--- config.mk ---
export PLATFORM = asap7
export DESIGN_NAME = uart_apb_init_ctrl
export DESIGN_NICKNAME = d
export VERILOG_FILES = /design/src/rtl/uart_pkg.sv /design/src/rtl/uart_apb_init_ctrl.sv
export SDC_FILE = /design/constraint.sdc
export NUM_CORES = 1
export LEC_CHECK = 0
export BUFFER_PORTS_ARGS = -buffer_cell BUFx4_ASAP7_75t_R
export CAP_MARGIN = 15
export CORE_MARGIN = 1.5
export CORE_UTILIZATION = 36
export CORNER = BC
export CTS_BUF_LIST = BUFx8_ASAP7_75t_R
export DETAILED_ROUTE_END_ITERATION = 8
export PLACE_DENSITY = 0.95
export SETUP_SLACK_MARGIN = 15.0
export SYNTH_ARGS = -nofsm -noshare
export SYNTH_HDL_FRONTEND = slang
export SYNTH_SLANG_ARGS = --single-unit
export TNS_END_PERCENT = 20
--- constraint.sdc ---
# times in ps, capacitances in fF
create_clock -name clk_i -period 290 [get_ports clk_i]
set_clock_uncertainty 20 [all_clocks]
set_input_delay 14.5 -clock clk_i [delete_from_list [all_inputs] [get_ports clk_i]]
set_output_delay 14.5 -clock clk_i [all_outputs]
set_load 1 [all_outputs]
--- src/rtl/uart_pkg.sv ---
// Shared UART register map, init constants and the init write table.
package uart_pkg;

  localparam logic [31:0] RBR_THR_DLL = 32'h0000_0000;
  localparam logic [31:0] IER_DLM     = 32'h0000_0004;
  localparam logic [31:0] FCR         = 32'h0000_0008;
  localparam logic [31:0] LCR         = 32'h0000_000C;

  localparam logic [7:0] LCR_DLAB_8N1     = 8'h83;
  localparam logic [7:0] LCR_8N1          = 8'h03;
  localparam logic [7:0] FCR_ENABLE_CLEAR = 8'h07;
  localparam logic [7:0] IER_NONE         = 8'h00;

  localparam int unsigned NUM_INIT_WRITES = 6;

  typedef enum logic [1:0] {
    INIT_SETUP,
    INIT_ACCESS,
    PASS,
    WAIT_IDLE
  } initState_e;

  typedef struct packed {
    logic [31:0] addr;
    logic [31:0] data;
  } apbWrite_t;

  // Address/data of the init write at the given step; the divisor is split over DLL/DLM.
  function automatic apbWrite_t initEntry(input logic [2:0] step, input logic [15:0] div);
    apbWrite_t entry;
    entry.addr = '0;
    entry.data = '0;
    case (step)
      3'd0: begin entry.addr = LCR;         entry.data = {24'h0, LCR_DLAB_8N1}; end
      3'd1: begin entry.addr = RBR_THR_DLL; entry.data = {24'h0, div[7:0]}; end
      3'd2: begin entry.addr = IER_DLM;     entry.data = {24'h0, div[15:8]}; end
      3'd3: begin entry.addr = LCR;         entry.data = {24'h0, LCR_8N1}; end
      3'd4: begin entry.addr = FCR;         entry.data = {24'h0, FCR_ENABLE_CLEAR}; end
      3'd5: begin entry.addr = IER_DLM;     entry.data = {24'h0, IER_NONE}; end
      default: begin entry.addr = '0;       entry.data = '0; end
    endcase
    return entry;
  endfunction

endpackage

--- src/rtl/uart_apb_init_ctrl.sv ---
// Sits between the SoC APB port and apb_uart: programs baud divisor, line format,
// FIFOs and interrupts after reset (or on request), then becomes a transparent bridge.
module uart_apb_init_ctrl
  import uart_pkg::*;
#(
  parameter int unsigned ClkFreqHz = 50000000,
  parameter int unsigned BaudRate  = 115200
) (
  input  logic        clk_i,
  input  logic        rst_i,
  // upstream APB slave (from SoC)
  input  logic        s_psel_i,
  input  logic        s_penable_i,
  input  logic        s_pwrite_i,
  input  logic [31:0] s_paddr_i,
  input  logic [31:0] s_pwdata_i,
  output logic [31:0] s_prdata_o,
  output logic        s_pready_o,
  output logic        s_pslverr_o,
  // downstream APB master (to apb_uart)
  output logic        m_psel_o,
  output logic        m_penable_o,
  output logic        m_pwrite_o,
  output logic [31:0] m_paddr_o,
  output logic [31:0] m_pwdata_o,
  input  logic [31:0] m_prdata_i,
  input  logic        m_pready_i,
  input  logic        m_pslverr_i,
  // control / status
  input  logic        reinit_i,
  output logic        init_done_o,
  output logic        init_err_o
);

  // Divisor rounded to nearest for 16x oversampling.
  localparam int unsigned DivFull  = (ClkFreqHz + 8 * BaudRate) / (16 * BaudRate);
  localparam logic [15:0] Div      = DivFull[15:0];
  localparam logic [2:0]  LastStep = 3'(NUM_INIT_WRITES - 1);

  if (DivFull < 1 || DivFull > 65535) begin : gen_div_check
    $error("uart_apb_init_ctrl: baud divisor %0d out of range 1..65535", DivFull);
  end

  initState_e state_q, state_d;
  logic [2:0] step_q, step_d;
  logic       pending_q, pending_d;
  logic       initErr_q, initErr_d;
  logic       setupNow, accessNow, passNow;
  apbWrite_t  entry;

  // State, step counter, pending-reinit flag and sticky error register.
  always_ff @(posedge clk_i) begin
    if (rst_i) begin
      state_q   <= INIT_SETUP;
      step_q    <= '0;
      pending_q <= 1'b0;
      initErr_q <= 1'b0;
    end else begin
      state_q   <= state_d;
      step_q    <= step_d;
      pending_q <= pending_d;
      initErr_q <= initErr_d;
    end
  end

  // Next state plus bus drive; WAIT_IDLE issues the first setup in the very cycle the SoC goes idle.
  always_comb begin
    state_d     = state_q;
    step_d      = step_q;
    pending_d   = pending_q;
    initErr_d   = initErr_q;
    setupNow    = 1'b0;
    accessNow   = 1'b0;
    passNow     = 1'b0;
    entry       = initEntry(step_q, Div);
    m_psel_o    = 1'b0;
    m_penable_o = 1'b0;
    m_pwrite_o  = 1'b0;
    m_paddr_o   = '0;
    m_pwdata_o  = '0;
    s_prdata_o  = '0;
    s_pready_o  = 1'b0;
    s_pslverr_o = 1'b0;

    case (state_q)
      INIT_SETUP: begin
        setupNow = 1'b1;
        state_d  = INIT_ACCESS;
      end
      INIT_ACCESS: begin
        accessNow = 1'b1;
        if (m_pready_i) begin
          initErr_d = initErr_q | m_pslverr_i;
          if (step_q == LastStep) begin
            state_d = PASS;
          end else begin
            step_d  = step_q + 3'd1;
            state_d = INIT_SETUP;
          end
        end
      end
      PASS: begin
        passNow = 1'b1;
        if (reinit_i) begin
          step_d = '0;
          if (s_psel_i) begin
            pending_d = 1'b1;
            state_d   = WAIT_IDLE;
          end else begin
            state_d = INIT_SETUP;
          end
        end
      end
      WAIT_IDLE: begin
        if (s_psel_i || !pending_q) begin
          passNow = 1'b1;
        end else begin
          setupNow  = 1'b1;
          pending_d = 1'b0;
          state_d   = INIT_ACCESS;
        end
      end
      default: state_d = INIT_SETUP;
    endcase

    if (!rst_i) begin
      if (passNow) begin
        m_psel_o    = s_psel_i;
        m_penable_o = s_penable_i;
        m_pwrite_o  = s_pwrite_i;
        m_paddr_o   = s_paddr_i;
        m_pwdata_o  = s_pwdata_i;
        s_prdata_o  = m_prdata_i;
        s_pready_o  = m_pready_i;
        s_pslverr_o = m_pslverr_i;
      end else if (setupNow || accessNow) begin
        m_psel_o    = 1'b1;
        m_penable_o = accessNow;
        m_pwrite_o  = 1'b1;
        m_paddr_o   = entry.addr;
        m_pwdata_o  = entry.data;
      end
    end
  end

  assign init_done_o = passNow & ~rst_i;
  assign init_err_o  = initErr_q;

endmodule
==> run_results.csv, run 1 <==
group,metric,value,unit
floorplanning,start_util,37.4,%
timing,timing.final.crit_share,91.8,%
synth,yosys.area_share.simple,60.0,%
power_and_ir_drop,power_density,4450,nW/um^2
worst_setup_path,crit_required,256,ps
worst_setup_path,rr_worst_depth,5,
finish,nets,491,
job,cap_viol_max_count,0,
timing,hold_viol_final,0,
timing,setup_viol,0,
timing,fin_ws,23.8,ps
timing,fin_setup_tns,0,ps
synth,yosysTopAreaCell,"AND2x2",
timing,tightest_slew,50.9,ps
drt,ant_nets,0,
finish,n_antenna_cell,0,
clock_tree,root_buffer,"BUFx8",
finish,drive_gt1_share,86.8,%
outcome,outcome,"complete, no violations",
timing,fin_crit,266,ps
drt,dr.pass1.iters,4,
synth,postSynthCellCount,181,
floorplanning,die_width,10.2,um
drt,wl_m3,457,um
timing,relSlewSlack,84.1,%
drt,wl_m4,209,um
finish,syn_to_final_growth,117,%
worst_setup_path,path_max_fanout,50,
worst_setup_path,crit_chain,"OR3x2 > AND3x4 > BUFx10 > AND2x2 > BUFx4",
power_and_ir_drop,switching_share,20.5,%
worst_setup_path,arrival,232,ps
finish,seq_area,2.04,sq um
grt,grt_pass1_vias,2421,
worst_setup_path,startpoint_type,"register",
grt,grt_max_degree,51,
synth,yosys_warnings,1,
worst_setup_path,r2r_slack,91,ps
floorplanning,dieArea,105,sq um
placement,globalplace.congestion,0.589,
timing,fin_hold_ws,0.838,ps
grt,grt-ovfl-total,0,
worst_setup_path,r2r-end,"state_q[1]",
synth,synth.top_cell.area_share,39.9,%
placement,dpl.cell_count,430,
drt,vias_per_cell,5.95,
power_and_ir_drop,combPwrFrac,43.1,%
worst_setup_path,cp_slowest_stage_delay,50,ps
power_and_ir_drop,seqPwrFrac,22.1,%
clock_tree,cts.path.max_buffers,2,
finish,final_cells,438,
timing,fmax,3.76,GHz
synth,ys_seq_area_share,10.8,%
drt,wl_per_cell,2.45,um
finish,num-fill-cells,268,
clock_tree,numCtsBuffers,3,
clock_tree,clock_sinks,7,
drt,routed_wl,1.07,mm
clock_tree,cts_max_level,1,
synth,yosys-top-cells-area,"AND2x2 40%, DFFHQNx1 11%, BUFx6f 7.7%",
synth,yosys-top-cells-count,"86 x AND2x2, 14 x OA21x2, 12 x AND3x1, 10 x BUFx6f, 10 x INVx1",
power_and_ir_drop,p_clk_share,34.8,%
synth,synthMostInstantiatedCell,"AND2x2",
clock_tree,cts_tree,"built",
min_path,whs_endpoint,"step_q[1]",
power_and_ir_drop,p_sw,37.3,uW
drt,wl_m2,296,um
synth,synth_comb_area_leader,"simple AND/OR/NAND/NOR gates",
placement,post-place-ws,55.2,ps
drt,vias,2608,
synth,yosysUniqueCellTypes,24,
synth,avgSynthCellArea,0.104,sq um
floorplanning,core,50.4,sq um
floorplanning,die_height,10.2,um
power_and_ir_drop,power.leakage,0.0339,uW
timing,rsz0062_at_grt,"false",
timing,finalMaxSlewViolations,0,
synth,synth-compound-area-share,16.1,%
synth,synth_xor_area_share,0.851,%
floorplanning,ios,207,
worst_setup_path,slowest_stage,"DFFHQNx1",
worst_setup_path,critPathKind,"reg2out",
synth,synth_nets,285,
synth,async_reset_ff_share,0,%
placement,dp_hpwl,962,um
worst_setup_path,end_kind,"output pin",
power_and_ir_drop,p_total,182,uW
finish,multi_input_area,14.6,sq um
drt,initialDrtViolationCount,69,
min_path,whs_path_depth,4,
drt,drc,0,
synth,yosys_most_used_dff,"DFFHQNx1",
power_and_ir_drop,p_int,145,uW
placement,portBuffers,206,
min_path,hold_start,"rst_i",
worst_setup_path,regToRegStartpoint,"state_q[1]",
clock_tree,clk_pin_slew,8,ps
grt,global_route.usage.total,11.9,%
synth,syn-cell-area,18.8,sq um
clock_tree,clock_latency,31,ps
floorplanning,fp-row-count,26,
synth,ys_ff_latch,7,
min_path,hp-class,"in2reg",
synth,synth-adder-area-share,0,%
grt,grt_pass1_wl,1.48,mm
power_and_ir_drop,ir_drop,0.00204,V
-- flip-flops by register name, summed over array words and instances, names as in the netlist --
name,cells
pending_q,1
init_err_o,1
step_q,3
state_q,2
-- power by group through the flow --
stage	combinational, uW	clock (uW)	sequential (uW)
global placement	77.0	0	40.9
floorplan	17.1	0	40.7
finish	78.6	63.4	40.2
global route	81.3	64.6	40.3
detailed placement	77.7	0	40.9
CTS	78.9	63.2	40.2
-- how the worst max path moves through the flow --
stage | from | slack [ps] | end
after floorplan | state_q[0] | 104 | m_paddr_o[0]
after global placement | state_q[0] | 58 | s_prdata_o[1]
after detailed placement | state_q[0] | 55 | m_paddr_o[25]
after CTS | state_q[0] | 21 | m_paddr_o[25]
after global routing | state_q[0] | 18 | m_paddr_o[6]
final | state_q[0] | 24 | m_paddr_o[25]
-- logic make-up after synthesis --
| kind of cell | count (synthesis) |
|---|---|
| simple gates | 121 |
| flops | 7 |
| buf+inv | 23 |
| compound gates | 29 |
| xor+xnor | 1 |
-- worst max-delay path: cells and delay by family (launching register included) --
family | cells | cell delay, ps
and+or+nand+nor | 3 | 95
DFF | 1 | 50
buffers and inverters | 2 | 47
-- placed cells by master, fill, tap and decap left out, types with 2 or more instances in the layout --
cell and count:
AND2x2 86, AND5x1 3, BUFx3 2, AO32x1 2
BUFx8 3, BUFx2 4, NOR2x1 2, AO22x1 2
AO21x1 6, DFFHQNx1 7, OR3x1 4, OA211x2 4
AND3x1 11, OA21x2 14, AND2x4 9, BUFx4 206
INVx1 11
-- layout make-up --
type                       count  share of cell area (%)
clock buffer                   3                    1.28
sequential                     7                    4.99
tap                           52                    3.70
multi-input combinational    151                    35.7
clock inverter                 1                   0.107
timing repair buffer         213                    53.0
inverter                      11                    1.25
-- routing by layer --
metal	share of wire (%)	global-route usage (%)	up-vias
M7	0	0	-
M4	19	9.08	113
M2	28	20.0	1226
M3	43	24.4	272
M6	0	0	0
M1	-	-	997
M5	10	4.91	0
-- what timing repair did --
item                                   4_1_cts  5_1_grt
endpoints found under the hold margin        4        0
hold buffers                                 4        0
setup endpoints to repair                    0       38
setup buffers                                0        0
gates resized for setup                      0        2
-- metrics by stage --
step                area (sq um)  utilization [%]
floorplan                   18.8                -
global placement            39.9             79.2
detailed placement          39.9             79.2
CTS                         40.8             80.9
global route                40.9             81.2
finish                      40.9             81.2
Power figures use the tool's default switching activity.
==> run 2, diff against run 1 <==
--- a/config.mk
+++ b/config.mk
@@ -5,10 +5,11 @@
 export SDC_FILE = /design/constraint.sdc
 export NUM_CORES = 1
 export LEC_CHECK = 0
+export ABC_AREA = 1
 export BUFFER_PORTS_ARGS = -buffer_cell BUFx4_ASAP7_75t_R
 export CAP_MARGIN = 15
 export CORE_MARGIN = 1.5
-export CORE_UTILIZATION = 36
+export CORE_UTILIZATION = 38
 export CORNER = BC
 export CTS_BUF_LIST = BUFx8_ASAP7_75t_R
 export DETAILED_ROUTE_END_ITERATION = 8
==> run 2 against run 1 <==
Register-to-register slack lost 4 ps; largest cell class unchanged; core utilization grew 2.8 points; first-iteration DRC count did not move; non-clock buffer count rose by 3; fmax decreased by 0.25%; area after synthesis is 11% higher; clock-buffer cell count did not move; critical path depth grew 2; clock power grew 0.8%; worst hold slack improved by 1.2 ps.
==> run_results.csv, run 2 <==
group,metric,value,unit
min_path,whs_path_depth,4,
clock_tree,numCtsBuffers,3,
floorplanning,die_height,10.4,um
synth,async_reset_ff_share,0,%
synth,yosys_most_used_dff,"DFFHQNx1",
floorplanning,fp-row-count,26,
clock_tree,clock_latency,32,ps
worst_setup_path,r2r_slack,87,ps
power_and_ir_drop,combPwrFrac,52.1,%
synth,yosys-top-cells-count,"81 x AND2x2, 17 x NAND2x1, 15 x INVx1, 13 x NOR2x1",
finish,multi_input_area,16.5,sq um
finish,final_core_util,84.0,%
timing,rsz0062_at_grt,"false",
timing,fin_crit,267,ps
timing,relSlewSlack,73.6,%
clock_tree,cts.path.max_buffers,2,
worst_setup_path,cp_slowest_stage_delay,54,ps
finish,nets,517,
floorplanning,core,51.6,sq um
power_and_ir_drop,p_sw,61.4,uW
finish,top_register,"step_q",
timing,finalMaxSlewViolations,0,
finish,layout_common_cells,"206 x BUFx4, 81 x AND2x2, 17 x NAND2x1, 16 x INVx1, 13 x NOR2x1",
finish,reg_top3,"step_q x3, state_q x2",
synth,yosys_warnings,1,
power_and_ir_drop,switching_share,27.2,%
timing,fmax,3.75,GHz
timing,fin_setup_tns,0,ps
synth,ys_seq_area_share,9.80,%
finish,largest_reg_flops,3,
worst_setup_path,path_max_fanout,49,
timing,hold_viol_final,0,
finish,layout_commonest_cell,"BUFx4",
clock_tree,cts_max_level,1,
drt,drc,0,
worst_setup_path,rr_worst_depth,6,
placement,globalplace.congestion,0.602,
floorplanning,dieArea,108,sq um
drt,ant_nets,0,
synth,syn-cell-area,20.8,sq um
finish,n_antenna_cell,0,
min_path,hp-class,"in2reg",
synth,yosysUniqueCellTypes,26,
finish,syn_to_final_growth,108,%
finish,seq_area,2.04,sq um
power_and_ir_drop,p_int,164,uW
worst_setup_path,r2r-end,"state_q[0]",
synth,synthMostInstantiatedCell,"AND2x2",
drt,routed_wl,1.04,mm
placement,portBuffers,206,
grt,grt_pass1_vias,2388,
worst_setup_path,end_kind,"output pin",
synth,yosys-top-cells-area,"AND2x2 34%, DFFHQNx1 9.8%, NAND2x1 7.1%",
clock_tree,clock_sinks,7,
drt,vias,2627,
grt,grt-ovfl-total,0,
power_and_ir_drop,power_density,5210,nW/um^2
worst_setup_path,startpoint_type,"register",
power_and_ir_drop,ir_drop,0.00178,V
finish,num-fill-cells,238,
outcome,outcome,"complete, no violations",
floorplanning,ios,207,
worst_setup_path,crit_chain,"INVx3 > NAND2x2 > AOI21x1 > BUFx5 > INVx1 > OAI22x1 > BUFx4",
clock_tree,cts_tree,"built",
worst_setup_path,cp.buffers_inverters,4,
timing,timing.final.crit_share,92.0,%
grt,grt_pass1_wl,1.49,mm
timing,tightest_slew,84.3,ps
clock_tree,clk_pin_slew,8,ps
power_and_ir_drop,p_clk_share,28.3,%
synth,avgSynthCellArea,0.101,sq um
grt,grt_max_degree,50,
drt,initialDrtViolationCount,69,
placement,dp_hpwl,938,um
synth,synth.top_cell.area_share,34.0,%
floorplanning,start_util,40.4,%
worst_setup_path,regToRegStartpoint,"state_q[1]",
finish,drive_gt1_share,77.4,%
timing,setup_viol,0,
synth,synth_nets,310,
synth,yosysTopAreaCell,"AND2x2",
min_path,whs_endpoint,"state_q[0]",
worst_setup_path,arrival,232,ps
grt,global_route.usage.total,11.2,%
synth,ys_ff_latch,7,
worst_setup_path,critPathKind,"reg2out",
worst_setup_path,slowest_stage,"DFFHQNx1",
floorplanning,die_width,10.4,um
drt,vias_per_cell,5.66,
worst_setup_path,critPathTopFamily,"buffers and inverters",
min_path,hold_start,"s_psel_i",
clock_tree,root_buffer,"BUFx8",
drt,wl_per_cell,2.25,um
power_and_ir_drop,power.leakage,0.0344,uW
synth,postSynthCellCount,206,
job,cap_viol_max_count,0,
drt,dr.pass1.iters,4,
power_and_ir_drop,seqPwrFrac,19.6,%
worst_setup_path,crit_required,256,ps
run 2: cell count changes in the layout (fill, tap and decap cells not counted), moves of 5 or more:
| cell | delta |
|---|---|
| AND2x2 | -5 |
| INVx1 | +5 |
| NOR2x1 | +11 |
| AOI21x1 | +6 |
| OA21x2 | -12 |
| AND3x1 | -9 |
| NAND3x1 | +5 |
| OAI21x1 | +10 |
| NAND2x1 | +16 |
run 2: what timing repair did:
item | CTS | global route
hold buffers | 8 | 0
gates resized for setup | 1 | 2
hold endpoints to repair | 6 | 0
setup buffers | 0 | 0
endpoints found under the setup margin | 1 | 3
run 2: worst min-delay path: cells and delay by family:
| kind | cells | cell delay [ps] |
|---|---|---|
| buffers and inverters | 1 | 17 |
| and+or+nand+nor | 1 | 7 |
| AOI/OAI and AO/OA | 2 | 24 |
run 2: how the worst max path moves through the flow:
stage	cells after the start	endpoint	start	slack, ps
3_5_place_dp	7	m_pwdata_o[2]	state_q[1]	49
4_1_cts	7	m_pwdata_o[2]	state_q[1]	18
2_1_floorplan	6	m_paddr_o[13]	state_q[1]	97
6_report	7	m_pwdata_o[2]	state_q[1]	23
5_1_grt	7	m_pwdata_o[2]	state_q[1]	16
3_3_place_gp	7	m_pwdata_o[2]	state_q[1]	52
run 2: through the flow:
stage	worst slack, ps	hold slack, ps	cells	area, sq um	total power [uW]
2_1_floorplan	97.0	-2.23	206	20.8	90.2
3_3_place_gp	52.1	14.4	452	42.2	159
3_5_place_dp	48.7	14.4	452	42.2	161
4_1_cts	17.9	1.70	464	43.3	226
5_1_grt	16.4	2.38	464	43.3	232
6_report	23.1	2.01	464	43.3	226
run 2: layout make-up:
cell class                      count  area share [%]
Timing Repair Buffer              216            50.3
Clock buffer                        3            1.21
Clock inverter                      1           0.101
Sequential cell                     7            4.71
Multi-Input combinational cell    167            38.2
Inverter                           18            1.95
Tap cell                           52            3.50
run 2: logic make-up after synthesis:
kind of cell              share of synthesized area (%)
AOI/OAI and AO/OA                                  16.7
and+or+nand+nor                                    61.9
xor gates and xnor gates                          0.770
buffers and inverters                              10.8
DFF                                                9.80
run 2: power groups by stage:
stage / clock network [uW] / registers [uW] / logic, uW
after global placement: 0 / 45.0 / 114
final: 63.9 / 44.3 / 118
after CTS: 64.0 / 44.4 / 118
after detailed placement: 0 / 45.1 / 115
after floorplan: 0 / 42.3 / 47.9
after global routing: 65.9 / 44.5 / 122
run 2: layer usage:
layer  wire length (um)  up-vias  GRT usage (%)
M7                    0        -              0
M6                    0        0              0
M5                  121        0           7.06
M4                  195      100           8.89
M3                  405      280           20.0
M2                  320     1200           19.9
M1                    -     1047              -
==> run 3, diff against run 2 <==
--- a/config.mk
+++ b/config.mk
@@ -14,7 +14,7 @@
 export CTS_BUF_LIST = BUFx8_ASAP7_75t_R
 export DETAILED_ROUTE_END_ITERATION = 8
 export PLACE_DENSITY = 0.95
-export SETUP_SLACK_MARGIN = 15.0
+export SETUP_SLACK_MARGIN = 50.0
 export SYNTH_ARGS = -nofsm -noshare
 export SYNTH_HDL_FRONTEND = slang
 export SYNTH_SLANG_ARGS = --single-unit
==> run 3 against run 2 <==
Cell count is 0.43% higher; die area unchanged; power rose by 0.33%; clock-buffer cell count did not move; sequential power hardly changed; register-to-register slack gained 18 ps; sequential share of layout area is essentially flat; critical endpoint is now m_pwdata_o[21]; largest power group unchanged.
==> run_results.csv, run 3 (synthesis gave the netlist of run 2 again) <==
group,metric,value,unit
floorplanning,start_util,40.4,%
timing,fin_crit,236,ps
finish,largest_reg_flops,3,
worst_setup_path,startpoint_type,"register",
finish,n_antenna_cell,0,
grt,grt_max_degree,48,
drt,wl_per_cell,2.27,um
worst_setup_path,critPathKind,"reg2out",
worst_setup_path,cp_slowest_stage_delay,46,ps
placement,dp_hpwl,938,um
clock_tree,cts.path.max_buffers,2,
floorplanning,dieArea,108,sq um
min_path,whs_path_depth,4,
min_path,hold_start,"s_psel_i",
worst_setup_path,crit_chain,"INVx3 > NAND2x2 > AOI21x1 > BUFx10 > AND2x2 > BUFx4",
floorplanning,fp-row-count,26,
timing,tightest_slew,55.9,ps
job,cap_viol_max_count,0,
floorplanning,die_width,10.4,um
power_and_ir_drop,p_total,227,uW
drt,initialDrtViolationCount,53,
finish,syn_to_final_growth,110,%
worst_setup_path,end_kind,"output pin",
finish,layout_common_cells,"206 x BUFx4, 81 x AND2x2, 17 x NAND2x1, 15 x INVx1, 13 x NOR2x1",
grt,global_route.usage.total,11.4,%
timing,hold_viol_final,0,
floorplanning,die_height,10.4,um
clock_tree,cts_max_level,1,
clock_tree,clk_pin_slew,8,ps
timing,fin_setup_tns,0,ps
outcome,outcome,"complete, no violations",
clock_tree,clock_sinks,7,
grt,grt_pass1_vias,2404,
drt,vias,2663,
clock_tree,root_buffer,"BUFx8",
drt,dr.pass1.iters,2,
worst_setup_path,rr_worst_depth,6,
timing,fmax,4.24,GHz
worst_setup_path,r2r_slack,105,ps
worst_setup_path,crit_required,256,ps
worst_setup_path,slowest_stage,"DFFHQNx2",
drt,ant_nets,0,
placement,portBuffers,206,
drt,routed_wl,1.06,mm
worst_setup_path,arrival,201,ps
finish,final_core_util,84.9,%
finish,nets,519,
power_and_ir_drop,power.leakage,0.0351,uW
placement,globalplace.congestion,0.602,
power_and_ir_drop,ir_drop,0.00179,V
timing,finalMaxSlewViolations,0,
worst_setup_path,r2r-end,"step_q[1]",
worst_setup_path,path_max_fanout,47,
worst_setup_path,regToRegStartpoint,"state_q[0]",
grt,grt-ovfl-total,0,
worst_setup_path,crit_start,"state_q[1]",
power_and_ir_drop,power_density,5180,nW/um^2
drt,drc,0,
timing,timing.final.crit_share,81.4,%
floorplanning,ios,207,
finish,top_register,"step_q",
timing,relSlewSlack,82.5,%
min_path,whs_endpoint,"state_q[0]",
min_path,hp-class,"in2reg",
timing,setup_viol,0,
grt,grt_pass1_wl,1.52,mm
clock_tree,numCtsBuffers,3,
finish,drive_gt1_share,78.3,%
finish,layout_commonest_cell,"BUFx4",
clock_tree,clock_latency,32,ps
clock_tree,cts_tree,"built",
floorplanning,core,51.6,sq um
finish,reg_top3,"step_q x3, state_q x2",
timing,rsz0062_at_grt,"true",
drt,vias_per_cell,5.71,
-- run 3: metrics by stage --
stage          cell area (sq um)  hold slack (ps)  std cells  setup slack (ps)
2_1_floorplan               20.8            -2.23        206              97.0
3_3_place_gp                42.2             14.4        452              52.1
3_5_place_dp                42.2             14.4        452              48.7
4_1_cts                     43.8             1.67        466              50.1
5_1_grt                     43.8             4.12        466              49.3
6_report                    43.8             3.74        466              54.0
-- run 3: final cells by class --
type,instances,area [sq um]
Timing Repair Buffer,218,22.2
Multi-Input combinational cell,167,16.5
Fill cell,236,7.77
Sequential cell,7,2.07
Tap cell,52,1.52
Inverter,18,0.860
Clock buffer,3,0.525
Clock inverter,1,0.0437
-- run 3: worst max-delay path by stage --
stage                     end  slack (ps)  depth (start not counted)
3_5_place_dp    m_pwdata_o[2]          49                          7
2_1_floorplan   m_paddr_o[13]          97                          6
4_1_cts         m_pwdata_o[2]          50                          6
5_1_grt           m_penable_o          49                          6
3_3_place_gp    m_pwdata_o[2]          52                          7
6_report       m_pwdata_o[21]          54                          6
-- run 3: routing by layer --
| layer | part of all wire [%] | track usage [%] | up-vias | wire, um |
|---|---|---|---|---|
| M5 | 12 | 7.06 | 0 | 124 |
| M6 | 0 | 0 | 0 | 0 |
| M1 | - | - | 1051 | - |
| M7 | 0 | 0 | - | 0 |
| M3 | 39 | 20.4 | 293 | 412 |
| M2 | 30 | 20.4 | 1221 | 319 |
| M4 | 19 | 8.89 | 98 | 202 |
-- run 3: timing repair --
action / CTS / global route
endpoints found under the setup margin: 97 / 52
setup buffers: 1 / 0
pin swaps: 1 / 1
gates resized for setup: 12 / 2
hold buffers: 8 / 0
hold endpoints to repair: 6 / 0
gates cloned: 1 / 0
-- run 3: critical path, delay by kind of cell, from the launching register on --
| family | cells | cell delay [ps] |
|---|---|---|
| buffers and inverters | 3 | 56 |
| DFF | 1 | 46 |
| AOI/OAI and AO/OA | 1 | 17 |
| and+or+nand+nor | 2 | 41 |
-- run 3: where the power goes --
| group | internal (uW) | switching, uW |
|---|---|---|
| clock network | 47.3 | 16.3 |
| registers | 40.0 | 4.44 |
| logic | 77.8 | 40.7 |
| total | 165 | 61.4 |
